[config.mk]
export PLATFORM = ihp-sg13g2
export DESIGN_NAME = uart_tx_queue
export DESIGN_NICKNAME = d
export VERILOG_FILES = /design/src/rtl/uart_pkg.sv /design/src/rtl/uart_txq_fifo.sv /design/src/rtl/uart_tx_queue.sv
export SDC_FILE = /design/constraint.sdc
export NUM_CORES = 1
export LEC_CHECK = 0
export BUFFER_PORTS_ARGS = -buffer_cell sg13g2_buf_2
export CORE_ASPECT_RATIO = 0.8
export CORE_UTILIZATION = 55
export CTS_CLUSTER_SIZE = 8
export DETAILED_ROUTE_END_ITERATION = 6
export GPL_TIMING_DRIVEN = 0
export PLACE_DENSITY = 0.77
export SYNTH_ARGS = -nofsm -noshare
export SYNTH_HDL_FRONTEND = slang
export SYNTH_HIERARCHICAL = 1
export SYNTH_SLANG_ARGS = --single-unit
export TNS_END_PERCENT = 10
[constraint.sdc]
create_clock -name clk -period 1.4 [get_ports clk]
set_input_delay 0.21 -clock clk [delete_from_list [all_inputs] [get_ports clk]]
set_output_delay 0.21 -clock clk [all_outputs]
set_load 0.005 [all_outputs]
[src/rtl/uart_pkg.sv]
// Shared types and constants for the UART transmit queue.
// Holds the launch FSM state type and the UART data width.
// The GAP state only exists when UART_TXQ_GAP_EN is defined.
package uart_pkg;

    localparam int UART_DATA_W = 8;

    typedef enum logic [2:0] {
        IDLE,
        LAUNCH,
        WAIT_BUSY,
        WAIT_DONE
`ifdef UART_TXQ_GAP_EN
        ,
        GAP
`endif
    } txq_state_t;

endpackage

[src/rtl/uart_txq_fifo.sv]
// Byte FIFO with power-of-two depth, occupancy count and flush.
// Ports: clk, rst (async, active-high), push/pop/flush strobes,
//        din/dout data, level occupancy, full/empty flags.
module uart_txq_fifo #(
    parameter int DEPTH = 16,
    parameter int W     = 8
) (
    input  logic                     clk,
    input  logic                     rst,
    input  logic                     push,
    input  logic                     pop,
    input  logic                     flush,
    input  logic [W-1:0]             din,
    output logic [W-1:0]             dout,
    output logic [$clog2(DEPTH):0]   level,
    output logic                     full,
    output logic                     empty
);

    localparam int AW = $clog2(DEPTH);

    logic [W-1:0]  mem [DEPTH];
    logic [AW-1:0] wr_ptr;
    logic [AW-1:0] rd_ptr;
    logic [AW:0]   count;
    logic          push_ok;
    logic          pop_ok;

    assign full    = (count == (AW+1)'(DEPTH));
    assign empty   = (count == '0);
    assign level   = count;
    assign dout    = mem[rd_ptr];
    // A full queue refuses pushes even if a pop happens the same cycle.
    assign push_ok = push && !full;
    assign pop_ok  = pop && !empty;

    always_ff @(posedge clk or posedge rst) begin
        if (rst) begin
            wr_ptr <= '0;
            rd_ptr <= '0;
            count  <= '0;
        end else if (flush) begin
            wr_ptr <= '0;
            rd_ptr <= '0;
            count  <= '0;
        end else begin
            if (push_ok)
                wr_ptr <= wr_ptr + 1'b1;
            if (pop_ok)
                rd_ptr <= rd_ptr + 1'b1;
            if (push_ok && !pop_ok)
                count <= count + 1'b1;
            else if (pop_ok && !push_ok)
                count <= count - 1'b1;
        end
    end

    // Storage needs no reset; only the pointers define valid contents.
    always_ff @(posedge clk) begin
        if (push_ok && !flush)
            mem[wr_ptr] <= din;
    end

endmodule

[src/rtl/uart_tx_queue.sv]
// Byte queue feeding a UART transmitter with a launch/handshake FSM.
// Ports: clk, rst (async, active-high); in_data/in_valid/in_ready
//        producer side; flush; tx_data/tx_start/tx_busy UART side;
//        level = FIFO occupancy.
// UART_TXQ_GAP_EN adds GAP_CYCLES idle clocks after each byte.
module uart_tx_queue
    import uart_pkg::*;
#(
    parameter int DEPTH      = 16,
    parameter int GAP_CYCLES = 4
) (
    input  logic                   clk,
    input  logic                   rst,
    input  logic [UART_DATA_W-1:0] in_data,
    input  logic                   in_valid,
    output logic                   in_ready,
    input  logic                   flush,
    output logic [UART_DATA_W-1:0] tx_data,
    output logic                   tx_start,
    input  logic                   tx_busy,
    output logic [$clog2(DEPTH):0] level
);

    txq_state_t             state;
    logic [UART_DATA_W-1:0] head;
    logic                   full;
    logic                   empty;
    logic                   push;
    logic                   pop;

    assign in_ready = !full;
    assign push     = in_valid && in_ready;
    // The head leaves the queue during the single LAUNCH cycle.
    assign pop      = (state == LAUNCH);

    uart_txq_fifo #(
        .DEPTH (DEPTH),
        .W     (UART_DATA_W)
    ) u_fifo (
        .clk   (clk),
        .rst   (rst),
        .push  (push),
        .pop   (pop),
        .flush (flush),
        .din   (in_data),
        .dout  (head),
        .level (level),
        .full  (full),
        .empty (empty)
    );

`ifdef UART_TXQ_GAP_EN
    localparam int GW = (GAP_CYCLES > 1) ? $clog2(GAP_CYCLES) : 1;
    // GAP always lasts at least one cycle, so zero behaves like one.
    localparam logic [GW-1:0] GAP_LAST =
        GW'((GAP_CYCLES == 0) ? 0 : GAP_CYCLES - 1);

    logic [GW-1:0] gap_cnt;
`else
    localparam int unused_gap_cycles = GAP_CYCLES;
`endif

    always_ff @(posedge clk or posedge rst) begin
        if (rst) begin
            state    <= IDLE;
            tx_start <= 1'b0;
            tx_data  <= '0;
`ifdef UART_TXQ_GAP_EN
            gap_cnt  <= '0;
`endif
        end else begin
            tx_start <= 1'b0;
            unique case (state)
                IDLE: begin
                    if (!empty && !tx_busy) begin
                        state    <= LAUNCH;
                        tx_start <= 1'b1;
                        tx_data  <= head;
                    end
                end
                LAUNCH: begin
                    state <= WAIT_BUSY;
                end
                WAIT_BUSY: begin
                    if (tx_busy)
                        state <= WAIT_DONE;
                end
                WAIT_DONE: begin
                    if (!tx_busy) begin
`ifdef UART_TXQ_GAP_EN
                        state   <= GAP;
                        gap_cnt <= '0;
`else
                        state   <= IDLE;
`endif
                    end
                end
`ifdef UART_TXQ_GAP_EN
                GAP: begin
                    if (gap_cnt >= GAP_LAST) begin
                        state   <= IDLE;
                        gap_cnt <= '0;
                    end else begin
                        gap_cnt <= gap_cnt + 1'b1;
                    end
                end
`endif
                default: begin
                    state <= IDLE;
                end
            endcase
        end
    end

endmodule

======== Yosys cells after proc, flatten, opt, wreduce, memory -nomap -nowiden ========
Memories as Yosys holds them, arrays and structs flattened. A register that Yosys moved wholly into a read port is not among the register bits.
Cells that the tools add are included.
storage, ports and cells
  word-level logic and storage cells ...... 52
  output and inout bits ................... 15
  memories ................................ 1
  bits of input ports ..................... 13
  memory bits (writable) .................. 128
  register bits after elaboration ......... 17
memories
  name        depth  width  read ports  clocked after memory_dff  write ports  RTL line             source
  u_fifo.mem  16     8      1           1                         1            uart_txq_fifo.sv:22  logic [W-1:0] mem [DEPTH];
cells by class
  equality and inequality tests ........... 7
  $add $sub $neg .......................... 4
  reductions and logical operators ........ 20
  muxes and demuxes ....................... 15
operator list
  kind                                               number
  two-way mux 4 bit                                  4
  two-way mux 5 bit                                  3
  case mux 3 bit (4 select lines)                    1
  two-way mux 3 bit                                  3
  adder 4 x 1 -> 4 bit (second input constant)       2
  logical AND 1 bit                                  7
  == test 3 x 2 -> 1 bit (second input constant)     2
  logical NOT 1 bit                                  6
  inequality test 2 bit (second input constant)      3
  adder 5 x 1 -> 5 bit (second input constant)       1
  == test 5 bit (second input constant)              1
  logical NOT 5 bit                                  1
  subtractor 5 x 1 -> 5 bit (second input constant)  1
  two-way mux 1 bit                                  4
  nonzero test 2 bit                                 2
  == test 3 x 1 -> 1 bit (second input constant)     1
  logical NOT 3 bit                                  1
  AND reduction 3 bit                                1
  nonzero test 3 bit                                 1
  AND reduction 2 bit                                1

======== Longest topological paths before layout ========
Gate-level depths: netlist (run 1).
  depth in word-level cells ............... 9
  depth in mapped cells ................... 10
  gate-level depth less buffers ........... 8

======== By module ========
Netlist (run 1), hierarchy kept.
by module, submodules not included
  module         area an instance (sq um)  cells each  sequential area each (sq um)  instances
  uart_txq_fifo  12372.3                   454         6907.4                        1
  uart_tx_queue  796.5                     29          538.9                         1

======== Least setup slack after synthesis (run 1) ========
No wires, ideal clock.
  path kind ............................... reg2reg
  from .................................... register u_fifo.count[1] (netlist: u_fifo/level[1])
  to ...................................... memory u_fifo.mem[15][0]
  data arrival time ....................... 1327 ps
  cell stages (with the launch flop) ...... 11
  period minus slack after synthesis ...... 1450 ps
  buffers on the path ..................... 3
  library setup time ...................... 123 ps
  setup slack ............................. -50 ps
  required time ........................... 1277 ps
  cells stage by stage .................... dfrbpq_1 > buf_8 > or4_2 > nor2_1 > nor2b_1 > buf_1 > o21ai_1 > nor3_2 > nand3_1 > buf_8 > mux2_2
between the ends
  longest elaborated chain between the ends .. 7
RTL lines
  element                                  RTL line             source
  start: declaration                       uart_txq_fifo.sv:25  logic [AW:0] count;
  start signal: assignment                 uart_txq_fifo.sv:52  count <= count + 1'b1;
  start signal: assignment                 uart_txq_fifo.sv:54  count <= count - 1'b1;
  == test 5 bit                            uart_txq_fifo.sv:29  assign full = (count == (AW+1)'(DEPTH));
  net full                                 uart_tx_queue.sv:26  logic full;
  logical NOT 1 bit                        uart_tx_queue.sv:31  assign in_ready = !full;
  logical AND 1 bit                        uart_tx_queue.sv:32  assign push = in_valid && in_ready;
  net push                                 uart_tx_queue.sv:28  logic push;
  logical AND 1 bit                        uart_txq_fifo.sv:34  assign push_ok = push && !full;
  logical AND 1 bit                        uart_txq_fifo.sv:60  if (push_ok && !flush)
  two-way mux 1 bit                        uart_txq_fifo.sv:60
  two-way mux 1 bit (implied by the code)  uart_txq_fifo.sv:61  mem[wr_ptr] <= din;
  end: declaration                         uart_txq_fifo.sv:22
The timed path passes the listed nets, and every way through them passes these cells.

======== Worst setup path in the final report (run 1) ========
  from .................................... register u_fifo.count[1] (netlist: u_fifo/level[1])
  to ...................................... memory u_fifo.mem[3][7]
between the ends
  longest elaborated chain between the ends .. 7
RTL lines
  element                                    RTL line
  == test 5 bit *                            uart_txq_fifo.sv:29
  logical NOT 1 bit *                        uart_txq_fifo.sv:34, uart_tx_queue.sv:31
  logical AND 1 bit                          uart_tx_queue.sv:32
  logical AND 1 bit *                        uart_txq_fifo.sv:34
  logical AND 1 bit *                        uart_txq_fifo.sv:60
  two-way mux 1 bit *                        uart_txq_fifo.sv:60
  two-way mux 1 bit (implied by the code) *  uart_txq_fifo.sv:61
Every way passes the cells marked *; elsewhere a longest branch is shown, timed or not.

==> results of run 1 <==
## path summary, 6_finish.rpt
check	to	slack, ns	depth (start not counted)
setup / recovery	u_fifo/mem[3][7]	-0.06	9
hold reg to reg	u_fifo/mem[9][7]	0.31	1
hold / removal	state[0]	0.06	2
min in group asynchronous	tx_data[7]	0.23	2
setup reg to reg	u_fifo/mem[3][7]	-0.06	9
max in group asynchronous	tx_data[4]	0.75	3
## cell usage after synthesis, drive strengths merged, types with 2 or more instances
library cell,instances
o21ai,5
xnor2,5
nand2,17
a21oi,9
nand4,3
nor2,14
mux4,40
inv,10
dfrbpq,152
and2,2
nand3,6
nor4,5
mux2,136
a22oi,3
xor2,5
nor3,2
nor2b,9
buf,53
## logic make-up after synthesis
logic type | after synthesis
multiplexers | 176
flip-flops | 152
buffers and inverters | 63
AND/OR/NAND/NOR | 62
AO/OA/AOI/OAI | 19
XOR/XNOR | 10
other | 1
## flip-flops by register name, indices dropped and copies added (netlist names)
name / cells
u_fifo/mem: 128
tx_data: 8
u_fifo/wr_ptr: 4
state: 2
u_fifo/level: 5
u_fifo/rd_ptr: 4
tx_start: 1
## cell type report
type	instances	area, µm²
Tie cell	128	929
Sequential cell	152	7460
Buffer	45	601
Inverter	10	59.9
Fill cell	941	7250
Clock inverter	8	43.5
Clock buffer	49	1500
Timing Repair Buffer	62	619
Multi-Input combinational cell	267	4990
## what timing repair did
action                     CTS  global route
setup endpoints to repair  143           148
pin swaps                   12             9
hold endpoints to repair     0             0
gates resized for setup     35            21
setup buffers               15             8
## metal layers
| metal | vias to the layer above | part of all wire | global-route usage | wire [µm] |
|---|---|---|---|---|
| Metal1 | 2259 | - | - | - |
| Metal2 | 2077 | 0.54 | 0.229 | 13400 |
| Metal3 | 81 | 0.44 | 0.151 | 10900 |
| Metal4 | 0 | 0.019 | 0 | 458 |
| Metal5 | - | 0 | 0 | 0 |
## power by group through the flow
| stage | clock (mW) | combinational [mW] | sequential (mW) |
|---|---|---|---|
| CTS | 4.92 | 1.37 | 6.72 |
| floorplan | 0 | 0.968 | 6.71 |
| detailed placement | 0 | 1.32 | 6.75 |
| finish | 4.91 | 1.37 | 6.72 |
| global placement | 0 | 1.25 | 6.74 |
| global route | 5.13 | 1.47 | 6.76 |
## metrics by stage
step | cells | setup TNS (ns) | worst slack (ns)
floorplan | 610 | 0 | 0.00268
global placement | 628 | -18.48 | -0.337
detailed placement | 652 | -29.55 | -0.705
CTS | 717 | -7.25 | -0.143
global route | 721 | -10.51 | -0.132
finish | 721 | -2.29 | -0.0624
## worst reg2reg max path: stages (launching register included)
cell             delay (ns)
sg13g2_dfrbpq_2        0.18
sg13g2_or4_2           0.26
sg13g2_buf_2           0.09
sg13g2_o21ai_1         0.16
sg13g2_buf_2           0.15
sg13g2_nor4_2          0.07
sg13g2_buf_2           0.10
sg13g2_nand2_2         0.05
sg13g2_buf_8           0.10
sg13g2_mux2_1          0.17
==> results.md, run 1 <==
Run status:
- The run finished, with violations left.
- The checks that failed: fanout limit, setup timing.

Floorplanning:
- The initial core utilization is 0.562.
- The die covers 0.0361 mm².
- The boundary pin count is 28.
- The die extent in y is 173 µm.
- The number of well taps is 0.
- The floorplan step defined a core boundary enclosing 0.0234 mm².
- The number of placement rows is 36.
- The chip width is 208 µm.

Critical path:
- The delay of the slowest critical-path stage is 0.26 ns.
- Data arrives at the worst endpoint at 1.71 ns.
- The type of the worst setup path is register to register.
- The cell family with the largest share of critical-path delay is buffers and inverters.
- STA classifies the critical path endpoint as a register.
- The most frequent cell on the critical path is sg13g2_buf_2.
- The cell at the slowest stage of the critical path is sg13g2_or4_2.
- The critical path contains buffers and inverters numbering 4 combined.
- Of all nets on the critical path, the largest fanout is 8.
- Traced cell by cell, the critical path runs through or4_2 > buf_2 > o21ai_1 > buf_2 > nor4_2 > buf_2 > nand2_2 > buf_8 > mux2_1.
- The worst setup path is launched from a register.
- Tracing the worst setup path back leads to its startpoint at u_fifo/level[1].
- The worst register-to-register path begins at u_fifo/level[1].
- The required time of the worst setup path is 1.65 ns.

Global route:
- The number of global-route vias before repair is between 4000 and 5000.
- The wire length of the first global-routing pass is 37000 µm.
- The initial antenna violation count came to 0.
- The overall overflow remaining after global route is 0.
- Entering global routing, the biggest net connects 17 pins.
- In the global route stage, overall resource usage came out at 0.0933.

Clock network:
- Buffers inserted during clock tree synthesis total 49.
- Clock-pin slew was measured on the worst setup and hold paths at ~0.030 ns.
- Clock tree synthesis selected as its root buffer the cell sg13g2_buf_8.
- The clock insertion delay at the later pin of the skew report is 0.37 ns.
- CTS saw roughly 150 sinks.
- The number of levels in the clock H-tree is 5.
- TritonCTS built the clock tree.
- The maximum buffer depth of the clock tree is 3.
- The number of buffers inserted by hold repair at cts is 0.

STA:
- The maximum clock frequency is 684 MHz.
- Setup repair after global routing could not meet its margin everywhere.
- The max-fanout violation count is 1.
- Of the available clock period, the critical path in the final layout requires 1.04.
- The count of endpoints failing hold in the final timing report is 0.
- The final count of pins violating max slew is 0.
- The worst pin sits at a relative slew slack of 0.808.
- The transition time at the pin with the least slew margin is between 0.4 and 0.5 ns.
- The final hold slack is 0.0561 ns.
- The worst setup margin is -0.0624 ns.
- Setup violations remaining at the end of the flow were counted as 82.
- Between clock sinks in the finished design, the worst skew comes to 0.00598 ns.
- The smallest clock period supported by the final layout is computed as 1.46 ns.

Synthesis:
- The share of synthesized area in the top cell type comes to 0.565.
- Each instance of the synthesized netlist takes up on average 27.3 µm².
- The main combinational cell family by area after synthesis is multiplexers.
- The multiplexer area fraction after synthesis is 0.304.
- The synthesized-area fraction occupied by ao, oa, aoi and oai cells is 0.0142.
- The share of synthesized area occupied by flip-flops and latches is 0.565.
- Summing every instance area after synthesis gives 0.0132 mm².
- The post-synthesis register bit count is 152.
- The Yosys warning count is 4.
- The largest total area in the synthesized netlist belongs to sg13g2_dfrbpq_1.
- Of the total synthesized cell area, the portion taken by AND, OR, NAND and NOR gates is 0.0455.
- The netlist uses 31 different library cells.
- By area the synthesized netlist is led by sg13g2_dfrbpq_1 (57%), sg13g2_mux2_1 (18%), sg13g2_mux4_1 (12%).
- Synthesis handed over a netlist of between 400 and 500 instances.
- The most used flip-flop cell after synthesis is sg13g2_dfrbpq_1.
- The fraction of synthesized cell area in xor and xnor cells is 0.0110.

Placement:
- The congestion estimate from routability-driven global placement came to between 0.4 and 0.5.
- Port buffering added 18 buffers.
- After detailed placement, the total cell area comes to 0.0144 mm².
- Summed over all nets, the half-perimeter wirelength after detailed placement is 17100 µm.

Power and ir drop:
- Of the total power, combinational logic draws 0.105.
- The power density over the cells is 802 mW/mm².
- Of the total power, the share spent switching nets is 0.175.
- The peak ir drop on the vdd network is 0.00601 V.
- The internal power contribution is about 11 mW.
- The part of the total power dissipated in the clock network is 0.378.
- The post-route total power is 13.0 mW.
- The part of the total power dissipated in sequential elements is 0.517.
- For this design the total switching power over the nets is ~2.3 mW.
- The analysis attributes to cell leakage a power of 593 nW.

Final layout:
- For this run, the post-layout net count is 728.
- The final non-filler cell area is 0.0162 mm².
- The area added between synthesis and finish is 23.0%.
- The leading cell type in the layout, fill and taps excluded is sg13g2_dfrbpq_1.
- The top cell types in the final layout, fill and taps aside, are sg13g2_dfrbpq_1 (145), sg13g2_mux2_1 (128), sg13g2_tiehi (128).
- The antenna diode count is 0.
- The share of final-layout standard cells stronger than drive strength 1 is 0.198.
- Once layout is complete, the utilization of the core stands at 0.691.

Run:
- Across the run, the number of max-cap violations was 0.

Drt:
- In the routed design, unresolved DRC markers number 0.
- For this block, the routed nets add up to approximately 25000 µm of wire.
- Once detail routing completed, the nets flagged for antenna violations numbered 0.
- The ratio of routed vias to standard cells is 6.13.
- The total via count after detailed routing is 4417.
- Dividing the detail-routed wire length by the instance count gives ~34 µm.
- The number of DRC markers after the initial detailed-route iteration is 200.
- The number of detailed-route iterations in the first pass is 4.

Min path:
- In this run the most critical hold path is launched from tx_busy.
- The worst hold path belongs to the class input pin to register.
Power figures use the tool's default switching activity.
==> run 2, diff against run 1 <==
==> constraint.sdc (replaced) <==
create_clock -name clk -period 1.4 [get_ports clk]
set_input_delay 0.07 -clock clk [delete_from_list [all_inputs] [get_ports clk]]
set_output_delay 0.07 -clock clk [all_outputs]
set_load 0.005 [all_outputs]
==> run 2 against run 1 <==
  * The run still ends with fanout limit, setup timing unresolved
  * Sequential share of layout area down 0.43 points
  * Critical path type unchanged
  * First-iteration DRC count up 12%
  * Critical endpoint is now u_fifo/mem[13][6]
  * Highest routed layer unchanged
  * Setup slack worse by 0.037 ns
  * Largest cell class unchanged
==> results.md, run 2 (same netlist as run 1, synthesis figures left out) <==
Critical path:
- The cell family with the largest share of critical-path delay is simple AND/OR/NAND/NOR gates (was buffers and inverters).
- The required time of the worst setup path came to 1.65 ns (about the same).
- The arrival time at the worst endpoint is 1.75 ns (was 1.71 ns).
- The delay of the slowest critical-path stage was 0.24 ns (was 0.26 ns).
- The capturing element type of the critical path was a register (unchanged).
- The startpoint kind of the worst setup timing path is a register (unchanged).
- The sum of buffers and inverters on the critical path is 2 (was 4).
- The maximum net fanout on the critical path is 8 (unchanged).
- The type of the worst setup path is register to register (unchanged).
- Cell Chain, Critical Path: or4_2 > nor2_2 > nor2b_2 > o21ai_1 > buf_2 > nor4_2 > nand3_1 > buf_8 > mux2_1 (was or4_2 > buf_2 > o21ai_1 > buf_2 > nor4_2 > buf_2 > nand2_2 > buf_8 > mux2_1).
- The cell at the slowest stage of the critical path is sg13g2_nor4_2 (was sg13g2_or4_2).

Drt:
- The number of detailed-route iterations in the first pass is 4 (unchanged).
- The detailed-route DRC error count is 0 (unchanged).
- The remaining number of nets flagged by the antenna check after routing is 0 (unchanged).
- The final routed wire length divided by cell count is 34.1 µm (was 34.3 µm).
- The number of DRC markers after the initial detailed-route iteration is 223 (was 200).
- The routed wire length is 24900 µm (was 24700 µm).
- The total via count after detailed routing is 4486 (was 4417).
- The ratio of routed vias to standard cells is 6.15 (was 6.13).

Final layout:
- The share of final-layout standard cells stronger than drive strength 1 is 0.197 (was 0.198).
- The leading cell type in the layout, fill and taps excluded is sg13g2_dfrbpq_1 (unchanged).
- The number of nets in the layout is 737 (was 728).
- The area added between synthesis and finish is 24.2% (was 23.0%).
- Most frequent cells in the layout: sg13g2_dfrbpq_1 (145), sg13g2_mux2_1 (128), sg13g2_tiehi (128) (unchanged).
- The number of flip-flops in the largest register came to 128 (unchanged).
- The register with the highest flop count is u_fifo/mem (unchanged).
- The final non-filler cell area is 0.0164 mm² (was 0.0162 mm²).
- The antenna diode count is 0 (unchanged).
- The number of standard cells in the layout, taps in and fillers out came to 730 (was 721).
- The number of fill cells in the layout is 932 (was 941).

Floorplanning:
- The boundary pin count is 28 (unchanged).
- The number of well taps is 0 (unchanged).
- The core area came to 0.0234 mm² (unchanged).
- The chip width is 208 µm (unchanged).
- The number of placement rows is 36 (unchanged).
- The initial core utilization came to 0.562 (unchanged).
- The full die area is 0.0361 mm² (unchanged).
- The die extent in y is 173 µm (unchanged).

Placement:
- The final HPWL from detailed placement is 17100 µm (unchanged).
- The global placer's final weighted congestion was 0.440 (unchanged).
- The post-placement cell area was 0.0144 mm² (unchanged).
- The cell total after placement is 652 (unchanged).
- The count of input and output buffers is 18 (unchanged).

Run status:
- Violations in the final reports: fanout limit, setup timing (unchanged).
- Status: complete, but fails checks (unchanged).

Global route:
- The overall overflow remaining after global route came to 0 (unchanged).
- The initial antenna violation count is 0 (unchanged).
- The pin count of the biggest net entering global routing is 17 (unchanged).
- The number of global-route vias before repair was 4789 (was 4744).
- The overall routing resource usage is 0.0939 (was 0.0933).
- The wire length of the first global-routing pass is 37300 µm (was 37000 µm).

STA:
- The worst setup margin is -0.0991 ns (was -0.0624 ns).
- The maximum clock skew at final layout is 0.00690 ns (was 0.00598 ns).
- The portion of the clock cycle consumed by the worst path in the final layout was 1.07 (was 1.04).
- The final hold slack was 0.0151 ns (was 0.0561 ns).
- The relative slew slack is 0.811 (was 0.808).
- The max-fanout violation count is 1 (unchanged).
- The time the worst path needs with I/O delays and setup is 1.50 ns (was 1.46 ns).
- The setup violation total in the final timing report is 77 (was 82).
- The final count of pins violating max slew came to 0 (unchanged).
- The transition time at the pin with the least slew margin is 0.474 ns (was 0.482 ns).
- The maximum clock frequency was 667 MHz (was 684 MHz).
- RSZ-0062 raised after global routing: yes (unchanged).
- The count of endpoints failing hold in the final timing report is 0 (unchanged).

Run:
- The number of violations of the max-capacitance limit was 0 (unchanged).

Clock network:
- The clock tree from TritonCTS is built (unchanged).
- The number of levels in the clock H-tree was 5 (unchanged).
- The cell chosen for the clock root is sg13g2_buf_8 (unchanged).
- The clock buffer count from CTS is 49 (unchanged).
- The clock input transition at the sequential cells of the worst setup and hold paths is 0.03 ns (about the same).
- The maximum buffer depth of the clock tree is 3 (unchanged).
- The total number of clock tree sinks is 152 (unchanged).
- The clock insertion delay at the later pin of the skew report is 0.37 ns (about the same).

Power and ir drop:
- The leakage power figure came to 586 nW (was 593 nW).
- The peak ir drop on the vdd network is 0.00601 V (about the same).
- The power density over the cells came to 796 mW/mm² (was 802 mW/mm²).

Min path:
- The class of the worst hold path is input pin to register (unchanged).
-- run 2: changes by cell type in the layout (fill, tap and decap cells not counted) --
cell                  change
sg13g2_a21oi_2            +1
sg13g2_a21oi_1            -1
sg13g2_dlygate4sd3_1      +9
-- run 2: path summary, 6_finish.rpt --
path | startpoint | endpoint | slack (ns) | cells past startpoint
hold reg to reg | u_fifo/mem[9][7] | u_fifo/mem[9][7] | 0.31 | 1
setup / recovery | u_fifo/level[2] | u_fifo/mem[13][6] | -0.1 | 9
hold / removal | in_data[7] | u_fifo/mem[5][7] | 0.02 | 2
min in group asynchronous | rst | tx_data[7] | 0.08 | 2
setup reg to reg | u_fifo/level[2] | u_fifo/mem[13][6] | -0.1 | 9
max in group asynchronous | rst | tx_data[4] | 0.94 | 3
-- run 2: per-stage QoR --
step	total power [mW]	setup WS, ns	setup TNS [ns]	util
5_1_grt	13.4	-0.195	-11.01	0.697
3_5_place_dp	8.07	-0.705	-29.55	0.615
4_1_cts	13.0	-0.142	-7.16	0.695
2_1_floorplan	7.67	0.00268	0	-
6_report	13.0	-0.0991	-2.84	0.697
3_3_place_gp	7.99	-0.337	-18.48	0.608
-- run 2: timing repair --
item                                    4_1_cts  5_1_grt
hold buffers                                  9        0
endpoints found under the setup margin      143      148
pin swaps                                    12        9
hold endpoints to repair                     45        0
resized for setup                            35       22
setup buffers                                15        8
-- run 2: layout make-up --
type / instances / area (µm²) / share of cell area
clock inverter: 8 / 43.5 / 0.00266
clock buffer: 49 / 1500 / 0.0920
timing repair buffer: 71 / 766 / 0.0468
sequential: 152 / 7460 / 0.456
multi-input combinational: 267 / 4990 / 0.305
inverter: 10 / 59.9 / 0.00366
buffer: 45 / 601 / 0.0367
tie: 128 / 929 / 0.0568
-- run 2: worst register-to-register path, stage delays in order, from the launching register on --
cell	delay, ns
sg13g2_dfrbpq_2	0.19
sg13g2_or4_2	0.10
sg13g2_nor2_2	0.04
sg13g2_nor2b_2	0.05
sg13g2_o21ai_1	0.10
sg13g2_buf_2	0.13
sg13g2_nor4_2	0.24
sg13g2_nand3_1	0.24
sg13g2_buf_8	0.15
sg13g2_mux2_1	0.14
-- run 2: power by group --
group / total (mW) / internal (mW) / switching (mW)
Combinational: 1.38 / 0.782 / 0.602
Sequential: 6.72 / 6.55 / 0.175
Clock: 4.91 / 3.40 / 1.50
-- run 2: per-layer routing --
metal,routed length [µm],up-vias,part of all wire,GRT usage
Metal4,673,0,0.027,0
Metal1,-,2276,-,-
Metal3,11100,101,0.44,0.152
Metal5,0,-,0,0
Metal2,13200,2109,0.53,0.231
==> run 3, diff against run 2 <==
- CORE_MARGIN: unset -> 18
- TNS_END_PERCENT: 10 -> 20
==> run 3 against run 2 <==
  * Worst hold slack improved by 0.019 ns
  * Combinational power about the same
  * Largest cell class unchanged
  * Via count decreased by 1.4%
  * The run still ends with fanout limit, setup timing unresolved
  * Die area increased by 1.1%
  * Routed wire length decreased by 4.1%
  * Critical path depth increased by 1
  * Setup slack got worse by 0.038 ns
  * Fmax decreased by 2.4%
  * Flip-flop and latch count unchanged
==> results.md, run 3 (same netlist as run 1, synthesis figures left out) <==
Power and ir drop:
- The peak ir drop on the vdd network was 0.00979 V (was 0.00601 V).
- The switching power share of the total was 0.172 (was 0.175).
- The part of the total power dissipated in the clock network is 0.375 (was 0.377).
- The post-route total power was 13.0 mW (about the same).
- The net load switching power is 2.24 mW (was 2.28 mW).
- The relative contribution of combinational cells to total power is 0.108 (was 0.106).
- The leakage power figure is 578 nW (was 586 nW).
- The power density over the cells is 793 mW/mm² (was 796 mW/mm²).
- The part of the total power dissipated in sequential elements is 0.517 (was 0.516).
- The internal power contribution is 10.8 mW (was 10.7 mW).

Final layout:
- The number of nets in the layout is 741 (was 737).
- The register with the highest flop count is u_fifo/mem (unchanged).
- The leading cell type in the layout, fill and taps excluded is sg13g2_dfrbpq_1 (unchanged).
- The final non-filler cell area is 0.0164 mm² (about the same).
- The number of fill cells in the layout came to 960 (was 932).
- The antenna diode count is 0 (unchanged).
- The area added between synthesis and finish was 24.5% (was 24.2%).
- Most frequent cells in the layout: sg13g2_dfrbpq_1 (147), sg13g2_mux2_1 (128), sg13g2_tiehi (128) (was sg13g2_dfrbpq_1 (145), sg13g2_mux2_1 (128), sg13g2_tiehi (128)).
- The number of flip-flops in the largest register is 128 (unchanged).
- The share of final-layout standard cells stronger than drive strength 1 is 0.189 (was 0.197).

Clock network:
- The cell chosen for the clock root is sg13g2_buf_8 (unchanged).
- The clock input transition at the sequential cells of the worst setup and hold paths is 0.03 ns (about the same).
- The clock buffer count from CTS was 49 (unchanged).
- The total number of clock tree sinks was 152 (unchanged).
- The clock insertion delay at the later pin of the skew report was 0.37 ns (about the same).
- The maximum buffer depth of the clock tree is 3 (unchanged).
- The clock tree from TritonCTS is built (unchanged).
- The number of levels in the clock H-tree was 5 (unchanged).

Global route:
- The overall routing resource usage came to 0.0895 (was 0.0939).
- The pin count of the biggest net entering global routing came to 17 (unchanged).
- The initial antenna violation count is 0 (unchanged).
- The number of global-route vias before repair came to 4826 (was 4789).
- The wire length of the first global-routing pass came to 36500 µm (was 37300 µm).
- The overall overflow remaining after global route is 0 (unchanged).

Floorplanning:
- The chip width came to 209 µm (was 208 µm).
- The number of well taps is 0 (unchanged).
- The die extent in y is 174 µm (was 173 µm).
- The initial core utilization is 0.562 (unchanged).
- The boundary pin count is 28 (unchanged).
- The core area is 0.0234 mm² (unchanged).
- The number of placement rows is 36 (unchanged).
- The full die area was 0.0364 mm² (was 0.0361 mm²).

STA:
- The count of endpoints failing hold in the final timing report is 0 (unchanged).
- RSZ-0062 raised after global routing: yes (unchanged).
- The portion of the clock cycle consumed by the worst path in the final layout is 1.10 (was 1.07).
- The maximum clock skew at final layout came to 0.0122 ns (was 0.00690 ns).
- The maximum clock frequency is 651 MHz (was 667 MHz).
- The relative slew slack was 0.806 (was 0.811).
- The worst setup margin is -0.137 ns (was -0.0991 ns).
- The time the worst path needs with I/O delays and setup was 1.54 ns (was 1.50 ns).
- The setup total negative slack is -11.32 ns (was -2.84 ns).
- The setup violation total in the final timing report came to 128 (was 77).
- The final count of pins violating max slew is 0 (unchanged).
- The transition time at the pin with the least slew margin is 0.487 ns (was 0.474 ns).
- The max-fanout violation count is 1 (unchanged).

Run status:
- Status: complete, but fails checks (unchanged).
- Violations in the final reports: fanout limit, setup timing (unchanged).

Run:
- The number of violations of the max-capacitance limit is 0 (unchanged).

Placement:
- The post-placement cell area is 0.0144 mm² (unchanged).
- The final HPWL from detailed placement is 16800 µm (was 17100 µm).
- The count of input and output buffers is 18 (unchanged).
- The global placer's final weighted congestion is 0.444 (was 0.440).
- The worst slack at placement is -0.649 ns (was -0.705 ns).

Drt:
- The number of DRC markers after the initial detailed-route iteration was 182 (was 223).
- The detailed-route DRC error count is 0 (unchanged).
- The ratio of routed vias to standard cells is 6.02 (was 6.15).
- The final routed wire length divided by cell count is 32.5 µm (was 34.1 µm).
- The number of detailed-route iterations in the first pass is 4 (unchanged).
- The routed wire length came to 23900 µm (was 24900 µm).
- The total via count after detailed routing is 4422 (was 4486).
- The remaining number of nets flagged by the antenna check after routing was 0 (unchanged).

Critical path:
- Cell Chain, Critical Path: buf_8 > or4_2 > buf_2 > o21ai_1 > buf_2 > nor4_2 > buf_2 > nand2_2 > buf_8 > mux2_1 (was or4_2 > nor2_2 > nor2b_2 > o21ai_1 > buf_2 > nor4_2 > nand3_1 > buf_8 > mux2_1).
- The arrival time at the worst endpoint is 1.78 ns (was 1.75 ns).
- The maximum net fanout on the critical path is 8 (unchanged).
- The sum of buffers and inverters on the critical path is 5 (was 2).
- The capturing element type of the critical path is a register (unchanged).
- The delay of the slowest critical-path stage came to 0.26 ns (was 0.24 ns).
- The cell family with the largest share of critical-path delay is buffers and inverters (was simple AND/OR/NAND/NOR gates).
- The type of the worst setup path is register to register (unchanged).
- The cell at the slowest stage of the critical path is sg13g2_or4_2 (was sg13g2_nor4_2).
- The startpoint kind of the worst setup timing path is a register (unchanged).
- The required time of the worst setup path came to 1.64 ns (was 1.65 ns).
- The most frequent cell on the critical path is sg13g2_buf_2.

Min path:
- The class of the worst hold path was input pin to register (unchanged).
## run 3: cell types whose count changed in the layout (fill, tap and decap cells not counted)
cell / change
sg13g2_and2_1: -1
sg13g2_dfrbpq_1: +2
sg13g2_dfrbpq_2: -2
sg13g2_and2_2: +1
sg13g2_a21oi_2: -2
sg13g2_buf_8: +2
sg13g2_buf_1: +3
sg13g2_inv_4: -1
sg13g2_dlygate4sd3_1: +1
sg13g2_a21oi_1: +2
sg13g2_inv_2: +1
sg13g2_nor2b_2: -2
sg13g2_buf_2: -2
sg13g2_nor2b_1: +2
## run 3: repair_timing
action / 4_1_cts / 5_1_grt
setup buffers: 12 / 10
endpoints found under the hold margin: 48 / 6
gates resized for setup: 39 / 12
pin swaps: 10 / 9
hold buffers: 9 / 1
setup endpoints to repair: 141 / 149
## run 3: metrics by stage
step | std cells | hold WS [ns] | utilization
2_1_floorplan | 610 | 0.203 | -
3_3_place_gp | 628 | 0.288 | 0.608
3_5_place_dp | 652 | 0.298 | 0.615
4_1_cts | 725 | -0.0352 | 0.695
5_1_grt | 734 | 0.0512 | 0.699
6_report | 734 | 0.0345 | 0.699
## run 3: power groups by stage
| stage | Sequential, mW | Clock, mW | Combinational [mW] |
|---|---|---|---|
| floorplan | 6.71 | 0 | 0.968 |
| global placement | 6.74 | 0 | 1.24 |
| detailed placement | 6.76 | 0 | 1.30 |
| CTS | 6.73 | 4.89 | 1.37 |
| global route | 6.76 | 5.13 | 1.51 |
| finish | 6.72 | 4.88 | 1.40 |
## run 3: metal layers
layer,wire [µm],vias to the layer above,GRT usage
Metal1,-,2285,-
Metal2,12800,2065,0.220
Metal3,10700,72,0.146
Metal4,383,0,0.000487
Metal5,0,-,0
## run 3: worst reg2reg max path, stage delays in order, from the launching register on
cell             delay, ns
sg13g2_dfrbpq_2       0.18
sg13g2_buf_8          0.08
sg13g2_or4_2          0.26
sg13g2_buf_2          0.09
sg13g2_o21ai_1        0.17
sg13g2_buf_2          0.15
sg13g2_nor4_2         0.05
sg13g2_buf_2          0.10
sg13g2_nand2_2        0.04
sg13g2_buf_8          0.10
sg13g2_mux2_1         0.18
## run 3: final timing paths
| kind | startpoint | end | slack (ns) | depth (start not counted) |
|---|---|---|---|---|
| worst max-delay path | u_fifo/level[1] | u_fifo/mem[10][6] | -0.14 | 10 |
| worst min-delay path | flush | u_fifo/wr_ptr[3] | 0.03 | 4 |
| worst max register to register | u_fifo/level[1] | u_fifo/mem[10][6] | -0.14 | 10 |
| worst min register to register | u_fifo/mem[2][7] | u_fifo/mem[2][7] | 0.31 | 1 |
| max in group asynchronous | rst | tx_data[1] | 0.94 | 3 |
| min in group asynchronous | rst | tx_data[5] | 0.10 | 2 |
## run 3: cell type report
cell class | instances | area, µm² | area share
flip-flops and latches | 152 | 7460 | 0.455
multi-input cells | 267 | 4980 | 0.303
clock buffers | 49 | 1500 | 0.0917
tie cells | 128 | 929 | 0.0567
repair buffers | 74 | 806 | 0.0491
plain buffers | 46 | 628 | 0.0383
inverters | 10 | 56.2 | 0.00343
clock inverters | 8 | 43.5 | 0.00266
